===== src/rtl/s38584_pkg.sv =====
// Shared types and defaults for the s38584 event-latch bank.
// Contents: per-channel state enum, default CH/DEBOUNCE/CNT_W, index-width helper.
package s38584_pkg;

    localparam int unsigned CH_DEF       = 4;
    localparam int unsigned DEBOUNCE_DEF = 3;
    localparam int unsigned CNT_W_DEF    = 3;

    typedef enum logic [1:0] {
        IDLE    = 2'd0,
        ARMING  = 2'd1,
        LATCHED = 2'd2,
        HOLDOFF = 2'd3
    } evt_state_t;

    // Bits needed to encode 0..n-1; never below 1 so a port is always legal.
    function automatic int unsigned idx_w(input int unsigned n);
        return (n <= 2) ? 1 : $clog2(n);
    endfunction

endpackage


===== src/rtl/s38584_evt_chan.sv =====
// One debounced, acknowledge-cleared event flag.
// Ports:
//   CK, RN      clock (rising), async active-low reset
//   en_i        step enable; all state holds when low
//   evt_i       qualified event level
//   mask_i      1 blocks arming (no effect once latched)
//   ack_i       clears the flag when latched
//   flag_o      registered, 1 exactly while in LATCHED
module s38584_evt_chan
    import s38584_pkg::*;
#(
    parameter int unsigned DEBOUNCE = DEBOUNCE_DEF,
    parameter int unsigned CNT_W    = CNT_W_DEF
) (
    input  logic CK,
    input  logic RN,
    input  logic en_i,
    input  logic evt_i,
    input  logic mask_i,
    input  logic ack_i,
    output logic flag_o
);

    evt_state_t       state_q, state_d;
    logic [CNT_W-1:0] cnt_q, cnt_d;
    logic             q_c;
    logic [CNT_W:0]   cnt_inc_c;

    assign q_c       = evt_i & ~mask_i;
    // One extra bit so the compare against DEBOUNCE cannot wrap.
    assign cnt_inc_c = {1'b0, cnt_q} + (CNT_W+1)'(1);

    // Next-state and counter update.
    always_comb begin
        state_d = state_q;
        cnt_d   = cnt_q;
        if (en_i) begin
            unique case (state_q)
                IDLE: begin
                    if (q_c) begin
                        if (DEBOUNCE == 1) begin
                            state_d = LATCHED;
                        end else begin
                            state_d = ARMING;
                            cnt_d   = CNT_W'(1);
                        end
                    end
                end
                ARMING: begin
                    if (!q_c) begin
                        // Dropped or masked sample restarts the debounce.
                        state_d = IDLE;
                        cnt_d   = '0;
                    end else if (cnt_inc_c == (CNT_W+1)'(DEBOUNCE)) begin
                        state_d = LATCHED;
                        cnt_d   = '0;
                    end else begin
                        cnt_d   = cnt_inc_c[CNT_W-1:0];
                    end
                end
                LATCHED: begin
                    // A still-high event after ack parks in HOLDOFF to avoid re-latching.
                    if (ack_i) begin
                        state_d = evt_i ? HOLDOFF : IDLE;
                    end
                end
                HOLDOFF: begin
                    if (!evt_i) begin
                        state_d = IDLE;
                    end
                end
                default: begin
                    state_d = IDLE;
                    cnt_d   = '0;
                end
            endcase
        end
    end

    // State, counter and flag registers.
    always_ff @(posedge CK or negedge RN) begin
        if (!RN) begin
            state_q <= IDLE;
            cnt_q   <= '0;
            flag_o  <= 1'b0;
        end else begin
            state_q <= state_d;
            cnt_q   <= cnt_d;
            flag_o  <= (state_d == LATCHED);
        end
    end

endmodule


===== src/rtl/s38584_evt_latch_bank.sv =====
// N-channel event-latch bank with pending count and lowest-pending index.
// Ports:
//   CK, RN        clock (rising), async active-low reset
//   en_i          global step enable
//   evt_i[CH]     per-channel event level
//   mask_i[CH]    per-channel arm mask
//   ack_i[CH]     per-channel acknowledge
//   flag_o[CH]    registered latched flags
//   irq_o         OR of flags
//   pend_cnt_o    number of set flags
//   first_vld_o   any flag set
//   first_idx_o   lowest set flag index, 0 when none
module s38584_evt_latch_bank
    import s38584_pkg::*;
#(
    parameter int unsigned CH       = CH_DEF,
    parameter int unsigned DEBOUNCE = DEBOUNCE_DEF,
    parameter int unsigned CNT_W    = CNT_W_DEF
) (
    input  logic                      CK,
    input  logic                      RN,
    input  logic                      en_i,
    input  logic [CH-1:0]             evt_i,
    input  logic [CH-1:0]             mask_i,
    input  logic [CH-1:0]             ack_i,
    output logic [CH-1:0]             flag_o,
    output logic                      irq_o,
    output logic [idx_w(CH+1)-1:0]    pend_cnt_o,
    output logic                      first_vld_o,
    output logic [idx_w(CH)-1:0]      first_idx_o
);

    localparam int unsigned PEND_W = idx_w(CH + 1);
    localparam int unsigned IDX_W  = idx_w(CH);

    // One FSM per channel.
    for (genvar c = 0; c < int'(CH); c++) begin : g_chan
        s38584_evt_chan #(
            .DEBOUNCE (DEBOUNCE),
            .CNT_W    (CNT_W)
        ) u_chan (
            .CK     (CK),
            .RN     (RN),
            .en_i   (en_i),
            .evt_i  (evt_i[c]),
            .mask_i (mask_i[c]),
            .ack_i  (ack_i[c]),
            .flag_o (flag_o[c])
        );
    end

    assign irq_o       = |flag_o;
    assign first_vld_o = |flag_o;

    // Popcount and priority encoder; scanning downward leaves the lowest index.
    always_comb begin
        pend_cnt_o  = '0;
        first_idx_o = '0;
        for (int i = int'(CH) - 1; i >= 0; i--) begin
            if (flag_o[i]) begin
                first_idx_o = IDX_W'(i);
            end
            pend_cnt_o = pend_cnt_o + PEND_W'(flag_o[i]);
        end
    end

endmodule


===== config.mk =====
export PLATFORM = asap7
export DESIGN_NAME = s38584_evt_latch_bank
export DESIGN_NICKNAME = d
export VERILOG_FILES = /design/src/rtl/s38584_pkg.sv /design/src/rtl/s38584_evt_chan.sv /design/src/rtl/s38584_evt_latch_bank.sv
export SDC_FILE = /design/constraint.sdc
export NUM_CORES = 1
export LEC_CHECK = 0
export BUFFER_PORTS_ARGS = -buffer_cell BUFx4_ASAP7_75t_R
export CORE_MARGIN = 1
export CORE_UTILIZATION = 57
export CORNER = BC
export DETAILED_ROUTE_END_ITERATION = 10
export GPL_TIMING_DRIVEN = 0
export PLACE_DENSITY = 0.79
export SYNTH_ARGS = -nofsm -noshare
export SYNTH_HDL_FRONTEND = slang
export SYNTH_SLANG_ARGS = --single-unit

===== constraint.sdc =====
# times in ps, capacitances in fF
create_clock -name CK -period 183 [get_ports CK]
set_input_delay 9.15 -clock CK [delete_from_list [all_inputs] [get_ports CK]]
set_output_delay 9.15 -clock CK [all_outputs]
set_load 1 [all_outputs]

==> Word-level counts from Yosys, hierarchy flattened <==
Cells that the tools add are included.
{ "word_totals": {"register_bits": 24, "latchBits": 0, "ram_bits": 0, "romBits": 0, "in_bits": 15, "out_inout_bits": 11, "elab_cells": 116, "mem_count": 0} }
{ "classes": {"add_sub_neg": 7, "mul": 0, "n_div": 0, "order_cmp": 0, "n_eq_ne": 24, "n_shift": 0, "n_mux": 52, "bitwise_logic": 8, "n_reduce_logical": 13} }
{ "op_table": {"columns": ["operator", "n"], "rows": [
  ["2-bit two-way mux", 32],
  ["3-bit two-way mux", 12],
  ["2-bit case mux with 4 select lines", 4],
  ["2-bit equality test, second input constant", 12],
  ["3-bit case mux with 2 select lines", 4],
  ["3-bit by 1-bit adder with 4-bit output, second input constant", 4],
  ["4-bit by 2-bit equality test with 1-bit output, second input constant", 4],
  ["3-bit AND reduction", 4],
  ["2-bit by 1-bit equality test with 1-bit output, second input constant", 4],
  ["2-bit zero test", 4],
  ["2-bit by 1-bit inequality test with 1-bit output, second input constant", 4],
  ["2-bit nonzero test", 4],
  ["1-bit AND", 4],
  ["1-bit inverter", 4],
  ["4-bit OR reduction", 1],
  ["2-bit by 1-bit adder with 3-bit output", 1],
  ["3-bit by 1-bit adder with 3-bit output", 1],
  ["1-bit by 1-bit adder with 2-bit output", 1]
]} }

==> Depth between registers and ports, before layout <==
Gate-level depths: netlist of run 1.
{ "depth": {"word_depth": 7, "ltp_mapped": 6, "depth_no_buf": 5} }

==> Modules after synthesis <==
Synthesis of run 1 repeated with hierarchy kept, for this count alone.
{ "hier_totals": {"hier_cells": 184, "area_unflattened_um2": 25.996} }
{ "modules_own_cells": {"columns": ["mod", "instances", "cells_per_inst", "area_per_inst_um2", "seq_area_each_um2"], "rows": [
  ["s38584_evt_chan", 4, 43, 6.109, 2.274],
  ["s38584_evt_latch_bank", 1, 12, 1.560, 0.000]
]} }

==> Worst setup path before layout of run 1 <==
No wires, ideal clock.
{ "synth_timing": {"path_kind": "reg-to-output", "start": "register g_chan[1].u_chan.flag_o", "end": "output pend_cnt_o[1]", "t_arrival_ps": 156.3, "t_required_ps": 173.8, "path_slack_ps": 17.6, "stages_incl_launch_ff": 6, "path_buffers": 0, "cell_sequence": "DFFASRHQNx1 > INVx1 > FAx1 > OR3x1 > INVx1 > NOR2x1"} }
{ "synth_via": {"elab_chain_cells": 2} }
{ "synth_lines": {"columns": ["element", "line", "source"], "rows": [
  ["from (decl)", "s38584_evt_chan.sv:21", "output logic flag_o"],
  ["from (signal assigned)", "s38584_evt_chan.sv:89", "flag_o <= (state_d == LATCHED);"],
  ["2-bit by 1-bit adder with 3-bit output", "s38584_evt_latch_bank.sv:63", "pend_cnt_o = pend_cnt_o + PEND_W'(flag_o[i]);"],
  ["3-bit by 1-bit adder with 3-bit output", "s38584_evt_latch_bank.sv:63", null],
  ["to (decl)", "s38584_evt_latch_bank.sv:28", "output logic [idx_w(CH+1)-1:0] pend_cnt_o,"]
]} }
No other way between the ends.

==> Worst setup path in the final report of run 1 <==
{ "layout_timing": {"start": "register g_chan[0].u_chan.flag_o", "end": "output pend_cnt_o[1]"} }
{ "layout_via": {"elab_chain_cells": 1} }
{ "layout_lines": {"columns": ["element", "line"], "rows": [
  ["from (decl)", "s38584_evt_chan.sv:21"],
  ["from (signal assigned)", "s38584_evt_chan.sv:89"],
  ["3-bit by 1-bit adder with 3-bit output", "s38584_evt_latch_bank.sv:63"]
]} }
No other way between the ends.

==> results.txt, run 1 <==
Antenna Cells - 0
Global-route M3 utilization - 14.8%
Maximum fanout encountered on the critical timing path - 4
Unrepaired setup endpoints after global routing - yes
Setup Viol. Count Final - 3
Power per Cell Area - 15700 nW/µm²
Number of top-level pins - 26
Cell area reported after detailed placement - 30.3 µm²
Instance count along the most critical hold path - 4
Global-route wire length before repair - 770 µm
Later-pin clock latency in the skew report - 37 ps
Drt total wl - 445 µm
Part of the cycle the worst path needs - 118%
Worst vdd ir - 3.77 mV
Stages on the worst setup path - 7
Leading register cell type out of synthesis - DFFASRHQNx1
Number of buffers inserted by port buffering - 24
Hold Path Class - in2reg
Core ar. - 43.0 µm²
Violations in the final reports - setup timing
Count of cell types in the netlist - 36
Busiest grt layer - M2
Total power - 0.493 mW
Post-synthesis instance area - 25.4 µm²
Reg2reg end - g_chan[3].u_chan.cnt_q[2]$_DFFE_PN0P_
Hpwl dp - 343 µm
Most frequent cells after synthesis - INVx1 (32), DFFASRHQNx1 (24), OA21x2 (14)
Worst flop-to-flop path startpoint - g_chan[3].u_chan.state_q[0]$_DFF_PN0_
Number of global-route vias before repair - 1806
Achievable frequency - 4630 MHz
Lkg Pwr - 16.5 nW
Classification of the worst setup path - reg2out
Worst Min Path Start - mask_i[1]
Ratio of cells with drive above 1 in the final layout - 37.4%
Fraction of M2 tracks used by global routing - 18.4%
Leading area contributor after synthesis - DFFASRHQNx1
Crit-path cells - INVx2 -> FAx1 -> BUFx3 -> OR3x1 -> INVx1 -> NOR2x1 -> BUFx4f
Hold endpoint - g_chan[1].u_chan.cnt_q[0]$_DFFE_PN0P_
Pin count of the biggest net entering global routing - 25
Number of buffer and inverter instances along the worst setup path - 4
Transition time at the pin with the least slew margin - 79.7 ps
Cell at the slowest stage of the critical path - DFFASRHQNx1
Ys Warns - 1
Critical path startpoint category - register
Effective utilization at floorplan - 59.1%
Post-Layout Inst Area - 31.3 µm²
Via total after detailed routing - 1964
M4 capacity usage during global routing - 1.94%
Required @ worst endpoint - 174 ps
Cell at the root of the clock tree - BUFx2
Instance count of the mapped netlist - 195
Number of nets at the end of the flow - 272
DRC violations left - 0
Share of flip-flops with an asynchronous set or reset - 100%
Share of Yosys cell area claimed by the top area cell type - 35.8%
Antenna Nets Post-Route - 0
Mean cell area of the mapped netlist - 0.130 µm²
TritonCTS clock tree - built
Routability cong. - 0.519
Post-route worst setup slack - -32.9 ps
Number of pins exceeding their max-slew limit in the final report - 0
CP arrival - 207 ps
Maximum single-stage delay on the critical path - 55 ps
Worst reg2reg path depth - 4
Utilization after layout - 72.8%
Fraction of the yosys area taken by sequential cells - 35.8%
Overflow left after global routing - 0
DRT iter0 DRCs - 29
Num Clock Sinks - 24
Yosys reg bits - 24
Overall global routing resource usage - 7.70%
Worst path top cell family by delay - flip-flops
Tightest slew margin relative to the limit - 75.1%
Maximum clock insertion buffer count - 2
Largest cells by area after synthesis - DFFASRHQNx1 (36%), OA21x2 (5.6%), INVx1 (5.5%)
Number of rows created at floorplan - 24
Result of the run - finished, violations left
Overall die width - 8.68 µm
Final worst clock skew - 1.15 ps
Cts bufs inserted - 3
Chip Height - 8.68 µm
Post-DR wirelength/cell - 1.47 µm
Time the final worst path needs with I/O delays and setup - 216 ps
Total die area - 75.3 µm²
Max_cap viols - 0
Clock transition at the registers of the reported paths - 29 ps
Type of destination of the critical path - primary output
Vias per std cell - 6.50
Number of search-and-repair iterations in the first detailed-routing pass - 4
Htree depth - 1
Final hold violation count - 0
FF-to-FF setup slack - 14 ps
Cell with the most instances after synthesis - INVx1
Synth-to-layout area growth - 23.2%
## layout make-up
type | count | area [µm²]
Tap cell | 48 | 1.40
Clock buffer | 3 | 0.219
Sequential cell | 24 | 9.10
Tie cell | 24 | 1.05
Inverter | 36 | 1.78
Timing Repair Buffer | 33 | 3.25
Fill cell | 258 | 11.7
Buffer | 10 | 0.889
Multi-Input combinational cell | 124 | 13.6
## metrics by stage
stage          setup TNS [ps]  setup WS, ps  cells  hold slack (ps)
2_1_floorplan               0          17.6    218            -7.75
3_3_place_gp            -5.05         -5.05    290             16.6
3_5_place_dp            -8.78         -8.78    290             16.5
4_1_cts                 -94.1         -34.1    302             3.02
5_1_grt                  -112         -40.3    302             3.05
6_report                -91.2         -32.9    302             3.72
## power breakdown
group          internal (mW)  switching [mW]  leakage, nW  total (mW)
logic                  0.102           0.103         13.8       0.205
clock network         0.0226          0.0587        0.130      0.0812
registers              0.171          0.0357         2.55       0.207
## kinds of logic after synthesis
logic type	share of synthesized area, %
simple gates	24.0
compound gates	28.2
buf+inv	10.4
flops	35.8
xor+xnor	0.631
fa+ha+maj	0.803
other cells	0.172
## per-layer routing
metal	vias up	share of wire (%)	wire, µm
M5	2	2.2	10
M7	-	0	0
M3	111	49	220
M2	1057	38	167
M4	11	10	46
M1	783	-	-
M6	0	0	0
## sequential cells by signal, indices dropped and copies added (netlist names)
signal                 count
g_chan.u_chan.cnt_q       12
g_chan.u_chan.state_q      8
g_chan.u_chan.flag_o       4
## worst register-to-register path: stages, from the launching register on
cell	delay, ps
DFFASRHQNx1	63
INVx2	17
AND4x1	35
AO221x1	24
AO32x1	19
## cell usage in the layout, fill, tap and decap left out, types with 2 or more instances in the layout
cell type and n:
AO221x1 4, OR5x1 2, AO22x1 2, AO32x1 3, AND5x1 3, AO211x2 2, AND4x1 5, AND2x2 10
TIEHIx1 24, AOI21x1 5, OA211x2 6, BUFx6f 4, OR4x1 6, AND3x1 11, OA21x2 14, OR2x2 6
AO21x1 6, AOI211x1 4, OR3x1 8, INVx2 4, BUFx2 17, DFFASRHQNx1 24, INVx1 30, NOR2x1 5
NAND2x1 7, OAI22x1 3, BUFx4 22, BUFx3 2, OAI21x1 6
## worst max-delay path by stage
stage	slack, ps	to	from
2_1_floorplan	18	pend_cnt_o[1]	g_chan[1].u_chan.flag_o$_DFF_PN0_
3_3_place_gp	-5	pend_cnt_o[1]	g_chan[0].u_chan.flag_o$_DFF_PN0_
3_5_place_dp	-9	pend_cnt_o[1]	g_chan[0].u_chan.flag_o$_DFF_PN0_
4_1_cts	-34	pend_cnt_o[1]	g_chan[0].u_chan.flag_o$_DFF_PN0_
5_1_grt	-40	pend_cnt_o[1]	g_chan[0].u_chan.flag_o$_DFF_PN0_
6_report	-33	pend_cnt_o[1]	g_chan[0].u_chan.flag_o$_DFF_PN0_
## what timing repair did
action,4_1_cts,5_1_grt
pin swaps,4,1
hold buffers,7,0
setup buffers,2,0
gates resized for setup,4,1
endpoints found under the setup margin,3,3
endpoints found under the hold margin,28,0
Note: power is estimated with default switching activity, not from simulation.
==> run 2: changes to the inputs <==
Settings changed: SETUP_SLACK_MARGIN set to 50.0.
==> run 2 against run 1 <==
Against the previous run:
- the run still ends with setup timing unresolved
- setup slack better by 1.7 ps
- die area unchanged
- utilization up 11 points
- worst hold slack worse by 0.16 ps
- maximum frequency up 0.80%
- sequential share of layout area down 3.8 points
- final cell count up 13%
- routed wire length up 33%
- sequential cell count unchanged
==> results.txt, run 2 (same netlist as run 1, synthesis figures left out) <==
Result of the run - finished, violations left (unchanged)
Violations in the final reports - setup timing (unchanged)
Pin count of the biggest net entering global routing - 25 (unchanged)
Tightest slew margin relative to the limit - 74.5% (was 75.1%)
Maximum single-stage delay on the critical path - 50 ps (was 55 ps)
CP arrival - 205 ps (was 207 ps)
Post-Layout Inst Area - 36.1 µm² (was 31.3 µm²)
Number of search-and-repair iterations in the first detailed-routing pass - 3 (was 4)
Cts bufs inserted - 3 (unchanged)
Most used cells in the layout excluding fill and tap cells - BUFx3 (46), INVx1 (26), DFFASRHQNx1 (24), TIEHIx1 (24), OA21x2 (14) (was INVx1 (30), DFFASRHQNx1 (24), TIEHIx1 (24), BUFx4 (22), BUFx2 (17))
Overall die width - 8.68 µm (unchanged)
Type of destination of the critical path - primary output (unchanged)
Commonest non-fill, non-tap cell in the layout - BUFx3 (was INVx1)
Achievable frequency - 4670 MHz (was 4630 MHz)
Post-route worst setup slack - -31.2 ps (was -32.9 ps)
Post-DR wirelength/cell - 1.73 µm (was 1.47 µm)
Registers with the most flip-flops - g_chan.u_chan.cnt_q: 12 flops, g_chan.u_chan.state_q: 8 flops, g_chan.u_chan.flag_o: 4 flops (unchanged)
Aggregate negative setup slack - -79.1 ps (was -91.2 ps)
Drt total wl - 590 µm (was 445 µm)
Ratio of cells with drive above 1 in the final layout - 49.3% (was 37.4%)
Setup Viol. Count Final - 3 (unchanged)
Effective utilization at floorplan - 59.1% (unchanged)
M4 wire len - 81 µm (was 46 µm)
Later-pin clock latency in the skew report - 37 ps (about the same)
Synth-to-layout area growth - 41.9% (was 23.2%)
Power per Cell Area - 16800 nW/µm² (was 15700 nW/µm²)
Number of buffer and inverter instances along the worst setup path - 4 (unchanged)
Worst vdd ir - 3.64 mV (was 3.77 mV)
Detail Route M3 WL - 305 µm (was 220 µm)
Overflow left after global routing - 0 (unchanged)
Number of global-route vias before repair - 2097 (was 1806)
Total die area - 75.3 µm² (unchanged)
Lkg Pwr - 22.4 nW (was 16.5 nW)
Hold Path Class - in2reg (unchanged)
Cell at the slowest stage of the critical path - DFFASRHQNx1 (unchanged)
Classification of the worst setup path - reg2out (unchanged)
Via total after detailed routing - 2266 (was 1964)
Reg with most FFs - g_chan.u_chan.cnt_q (unchanged)
Cell at the root of the clock tree - BUFx2 (unchanged)
Time the final worst path needs with I/O delays and setup - 214 ps (was 216 ps)
Most frequent CP cell - INVx2
FF-to-FF setup slack - 31 ps (was 14 ps)
Cell area reported after detailed placement - 30.5 µm² (was 30.3 µm²)
Part of the cycle the worst path needs - 117% (was 118%)
Critical path startpoint category - register (unchanged)
Utilization after layout - 83.8% (was 72.8%)
Worst path top cell family by delay - buffers and inverters (was flip-flops)
Number of top-level pins - 26 (unchanged)
Num Clock Sinks - 24 (unchanged)
Final hold violation count - 0 (unchanged)
Required @ worst endpoint - 174 ps (about the same)
Chip Height - 8.68 µm (unchanged)
Number of pins exceeding their max-slew limit in the final report - 0 (unchanged)
Hpwl dp - 371 µm (was 343 µm)
Htree depth - 1 (unchanged)
Core ar. - 43.0 µm² (unchanged)
Final worst clock skew - 2.47 ps (was 1.15 ps)
Vias per std cell - 6.63 (was 6.50)
Final-layout worst hold slack - 3.56 ps (was 3.72 ps)
TritonCTS clock tree - built (unchanged)
Number of nets at the end of the flow - 311 (was 272)
Flip-flop count of the largest register, all copies and words added - 12 (unchanged)
Overall global routing resource usage - 9.25% (was 7.70%)
Unrepaired setup endpoints after global routing - yes (unchanged)
Antenna Cells - 0 (unchanged)
Number of buffers inserted by port buffering - 24 (unchanged)
DRC violations left - 0 (unchanged)
M2 Routed Length - 192 µm (was 167 µm)
Clock transition at the registers of the reported paths - 31 ps (was 29 ps)
Antenna Nets Post-Route - 0 (unchanged)
Transition time at the pin with the least slew margin - 81.5 ps (was 79.7 ps)
DRT iter0 DRCs - 19 (was 29)
Maximum fanout encountered on the critical timing path - 3 (was 4)
Number of rows created at floorplan - 24 (unchanged)
Maximum clock insertion buffer count - 2 (unchanged)
Global-route wire length before repair - 922 µm (was 770 µm)
Crit-path cells - INVx2 -> FAx1 -> BUFx3 -> OR3x1 -> INVx2 -> NOR2x1 -> BUFx4f (was INVx2 -> FAx1 -> BUFx3 -> OR3x1 -> INVx1 -> NOR2x1 -> BUFx4f)
Max_cap viols - 0 (unchanged)
Routability cong. - 0.560 (was 0.519)
==> run 2: changes by cell type in the layout (fill, tap and decap cells not counted), sizes merged <==
cell	delta
BUF	+40
==> run 2: per-layer routing <==
layer | share of wire, % | vias up | global-route usage [%]
M1 | - | 862 | -
M2 | 33 | 1190 | 20.0
M3 | 52 | 195 | 19.6
M4 | 14 | 17 | 2.86
M5 | 1.5 | 2 | 2.38
M6 | 0 | 0 | 0
M7 | 0 | - | 0
==> run 2: path summary, 6_finish.rpt <==
check	startpoint	endpoint	depth (start not counted)
setup / recovery	g_chan[1].u_chan.flag_o$_DFF_PN0_	pend_cnt_o[1]	7
hold / removal	mask_i[1]	g_chan[1].u_chan.cnt_q[0]$_DFFE_PN0P_	4
setup reg to reg	g_chan[0].u_chan.state_q[1]$_DFF_PN0_	g_chan[0].u_chan.cnt_q[1]$_DFFE_PN0P_	4
hold reg to reg	g_chan[1].u_chan.state_q[1]$_DFF_PN0_	g_chan[1].u_chan.state_q[1]$_DFF_PN0_	2
max in group asynchronous	RN	g_chan[3].u_chan.cnt_q[0]$_DFFE_PN0P_	3
min in group asynchronous	RN	g_chan[1].u_chan.cnt_q[0]$_DFFE_PN0P_	3
==> run 2: timing repair <==
item                       CTS  global route
hold buffers                 7             0
pin swaps                   16            19
resized for setup           27             8
hold endpoints to repair    29             0
setup buffers               31            10
setup endpoints to repair   33            32
==> run 2: final cells by class <==
type | instances | area, µm²
well taps | 48 | 1.40
inverters | 36 | 1.85
multi-input cells | 124 | 14.2
flip-flops and latches | 24 | 9.10
fillers | 171 | 6.95
tie cells | 24 | 1.05
plain buffers | 10 | 1.11
repair buffers | 72 | 7.00
clock buffers | 4 | 0.394
==> run 2: power by group <==
part           switching (mW)  total, mW  leakage (nW)  internal (mW)
registers              0.0221      0.193          2.55          0.171
logic                   0.142      0.303          19.6          0.161
clock network          0.0626      0.110         0.283         0.0471
total                   0.227      0.606          22.4          0.379
==> run 2: per-stage QoR <==
step / instances / worst slack, ps / power (mW)
floorplan: 218 / 23.5 / 0.370
global placement: 290 / 2.68 / 0.405
detailed placement: 290 / -3.41 / 0.411
CTS: 332 / -27.5 / 0.590
global route: 342 / -38.6 / 0.624
finish: 342 / -31.2 / 0.606
==> run 2: worst reg2reg max path, stage by stage, from the launching register on <==
cell and delay [ps]:
DFFASRHQNx1 57, INVx1 16, OR4x1 32, OR5x1 30, OAI21x1 7
==> run 3: changes to the inputs <==
Settings changed: ABC_AREA set to 1.
==> run 3 against run 2 <==
Against the previous run:
- the run still ends with setup timing unresolved
- register-to-register slack better by 12 ps
- clock skew is 0.90 ps higher
- utilization is 0.63 points higher
- final cell count is 7.0% higher
- synthesized cell count is 12% higher
- routed wire length is 21% lower
- die area is 7.3% higher
- final area is 9.2% higher
- critical endpoint unchanged
==> results.txt, run 3 <==
Result of the run - finished, violations left (unchanged)
Violations in the final reports - setup timing (unchanged)
Share of flip-flops with an asynchronous set or reset - 100% (unchanged)
Maximum clock insertion buffer count - 2 (unchanged)
Number of buffers inserted by port buffering - 25 (was 24)
Largest cells by area after synthesis - DFFASRHQNx1 (33%), NAND2x1 (11%), NOR2x1 (7.8%) (was DFFASRHQNx1 (36%), OA21x2 (5.6%), INVx1 (5.5%))
Ratio of cells with drive above 1 in the final layout - 45.6% (was 49.3%)
Post-synthesis instance area - 27.9 µm² (was 25.4 µm²)
M4 wire len - 43 µm (was 81 µm)
Drt total wl - 465 µm (was 590 µm)
Cell at the root of the clock tree - BUFx2 (unchanged)
Number of nets at the end of the flow - 334 (was 311)
Register Area - 9.10 µm² (unchanged)
Htree depth - 1 (unchanged)
Total of fill cells in the finished design - 199 (was 171)
Area occupied by multi-input gates - 16.5 µm² (was 14.2 µm²)
Required @ worst endpoint - 174 ps (about the same)
Leading area contributor after synthesis - DFFASRHQNx1 (unchanged)
Achievable frequency - 4870 MHz (was 4670 MHz)
Routability cong. - 0.559 (was 0.560)
Leading register cell type out of synthesis - DFFASRHQNx1 (unchanged)
Overflow left after global routing - 0 (unchanged)
Lkg Pwr - 26.5 nW (was 22.4 nW)
Instance count of the mapped netlist - 219 (was 195)
Setup Viol. Count Final - 4 (was 3)
Vias per std cell - 5.52 (was 6.63)
Part of the cycle the worst path needs - 112% (was 117%)
Hpwl dp - 328 µm (was 371 µm)
Number of search-and-repair iterations in the first detailed-routing pass - 2 (was 3)
Highest routing layer actually used - M5
DRT iter0 DRCs - 34 (was 19)
Share of Yosys cell area claimed by the top area cell type - 32.7% (was 35.8%)
Post-DR wirelength/cell - 1.27 µm (was 1.73 µm)
Num Clock Sinks - 24 (unchanged)
Detail Route M3 WL - 233 µm (was 305 µm)
Pin count of the biggest net entering global routing - 25 (unchanged)
Worst vdd ir - 3.89 mV (was 3.64 mV)
Number of top-level pins - 26 (unchanged)
Number of rows created at floorplan - 25 (was 24)
Classification of the worst setup path - reg2out (unchanged)
Ys Warns - 1 (unchanged)
Count of cell types in the netlist - 27 (was 36)
Power per Cell Area - 14300 nW/µm² (was 16800 nW/µm²)
Most frequent cells after synthesis - NAND2x1 (34), INVx1 (33), NOR2x1 (25) (was INVx1 (32), DFFASRHQNx1 (24), OA21x2 (14))
Tightest slew margin relative to the limit - 74.8% (was 74.5%)
DRC violations left - 0 (unchanged)
Commonest non-fill, non-tap cell in the layout - BUFx3 (unchanged)
Yosys reg bits - 24 (unchanged)
Maximum fanout encountered on the critical timing path - 3 (unchanged)
Registers with the most flip-flops - g_chan.u_chan.cnt_q: 12 flops, g_chan.u_chan.state_q: 8 flops, g_chan.u_chan.flag_o: 4 flops (unchanged)
CP arrival - 196 ps (was 205 ps)
Critical path startpoint category - register (unchanged)
Post-route insts no fill - 366 (was 342)
Total power - 0.563 mW (was 0.606 mW)
Transition time at the pin with the least slew margin - 80.7 ps (was 81.5 ps)
Max_cap viols - 0 (unchanged)
Global-route wire length before repair - 790 µm (was 922 µm)
Antenna Nets Post-Route - 0 (unchanged)
Worst setup slack before clock tree synthesis - 7.26 ps (was -3.41 ps)
Final hold violation count - 0 (unchanged)
Type of destination of the critical path - primary output (unchanged)
Number of pins exceeding their max-slew limit in the final report - 0 (unchanged)
Reg with most FFs - g_chan.u_chan.cnt_q (unchanged)
Cts bufs inserted - 3 (unchanged)
Unrepaired setup endpoints after global routing - yes (unchanged)
Core ar. - 46.7 µm² (was 43.0 µm²)
Number of global-route vias before repair - 1845 (was 2097)
Chip Height - 8.99 µm (was 8.68 µm)
Flip-flop count of the largest register, all copies and words added - 12 (unchanged)
Time the final worst path needs with I/O delays and setup - 205 ps (was 214 ps)
M2 Routed Length - 180 µm (was 192 µm)
Overall global routing resource usage - 7.55% (was 9.25%)
Most used cells in the layout excluding fill and tap cells - BUFx3 (40), BUFx6f (26) (was BUFx3 (46), INVx1 (26), DFFASRHQNx1 (24), TIEHIx1 (24), OA21x2 (14))
Cell with the most instances after synthesis - NAND2x1 (was INVx1)
TritonCTS clock tree - built (unchanged)
Antenna Cells - 0 (unchanged)
Via total after detailed routing - 2022 (was 2266)
Overall die width - 8.99 µm (was 8.68 µm)
Fraction of the yosys area taken by sequential cells - 32.7% (was 35.8%)
Total die area - 80.8 µm² (was 75.3 µm²)
Mean cell area of the mapped netlist - 0.127 µm² (was 0.130 µm²)
Later-pin clock latency in the skew report - 36 ps (was 37 ps)
Post-route worst setup slack - -22.3 ps (was -31.2 ps)
Clock transition at the registers of the reported paths - 29 ps (was 31 ps)
Final worst clock skew - 3.37 ps (was 2.47 ps)
Hold Path Class - in2reg (unchanged)
Synth-to-layout area growth - 41.4% (was 41.9%)
Number of cells in the design after placement - 317 (was 290)
Effective utilization at floorplan - 59.7% (was 59.1%)
[run 3: changes by cell type in the layout (fill, tap and decap cells not counted), sizes merged, moves of 9 or more]
cell,before,now
NAND3,0,9
NOR2,5,29
OA21,14,5
NAND2,7,38
AOI21,5,14
OAI21,6,15
[run 3: area by class of cell]
cell class              count  share of cell area, %
flip-flops and latches     24                   23.1
repair buffers             71                   19.1
inverters                  39                   4.99
tie cells                  24                   2.66
well taps                  50                   3.70
plain buffers              13                   4.00
multi-input cells         142                   41.9
clock buffers               3                  0.555
[run 3: report_power, final]
part | internal (mW) | switching [mW]
clock network | 0.0226 | 0.0573
logic | 0.151 | 0.157
registers | 0.159 | 0.0165
total | 0.332 | 0.231
[run 3: repair_timing]
action	in CTS	in global routing
endpoints found under the hold margin	24	0
pin swaps	19	28
setup endpoints to repair	31	30
hold buffers	2	0
setup buffers	27	17
gates resized for setup	32	23
[run 3: metrics by stage]
step | instance area (µm²) | utilization [%] | hold WS (ps) | TNS, ps
6_report | 39.4 | 84.5 | 4.23 | -56.4
3_5_place_dp | 33.0 | 70.8 | 16.9 | 0
3_3_place_gp | 33.0 | 70.8 | 16.3 | 0
5_1_grt | 39.4 | 84.5 | 3.87 | -84.5
4_1_cts | 36.6 | 78.4 | 4.63 | -39.1
2_1_floorplan | 29.0 | - | -7.75 | 0
[run 3: cell families after synthesis]
group	Yosys count	synth area share, %
buf+inv	52	11.1
fa+ha+maj	1	0.733
compound gates	45	18.6
xor+xnor	6	3.45
flops	24	32.7
other cells	1	0.157
simple gates	90	33.3
[run 3: path summary, 6_finish.rpt]
| check | from | to | slack, ps | cells past startpoint |
|---|---|---|---|---|
| worst min register to register | g_chan[3].u_chan.cnt_q[0]$_DFFE_PN0P_ | g_chan[3].u_chan.cnt_q[0]$_DFFE_PN0P_ | 54 | 2 |
| min in group asynchronous | RN | g_chan[2].u_chan.cnt_q[2]$_DFFE_PN0P_ | 6 | 3 |
| max in group asynchronous | RN | g_chan[1].u_chan.cnt_q[0]$_DFFE_PN0P_ | 157 | 3 |
| worst max-delay path | g_chan[0].u_chan.flag_o$_DFF_PN0_ | pend_cnt_o[1] | -22 | 6 |
| worst max register to register | g_chan[1].u_chan.state_q[0]$_DFF_PN0_ | g_chan[1].u_chan.state_q[0]$_DFF_PN0_ | 42 | 6 |
| worst min-delay path | evt_i[0] | g_chan[0].u_chan.state_q[1]$_DFF_PN0_ | 4 | 5 |
[run 3: per-layer routing]
| metal | track usage [%] | up-vias |
|---|---|---|
| M7 | 0 | - |
| M6 | 0 | 0 |
| M5 | 1.70 | 0 |
| M4 | 1.94 | 7 |
| M3 | 15.1 | 91 |
| M2 | 17.8 | 1087 |
| M1 | - | 837 |
[run 3: worst max-delay path: stages (launching register included)]
cell and delay [ps]:
DFFASRHQNx1 52, INVx2 13, FAx1 32, BUFx3 20
NOR2x2 8, XOR2x2 25, BUFx6f 11
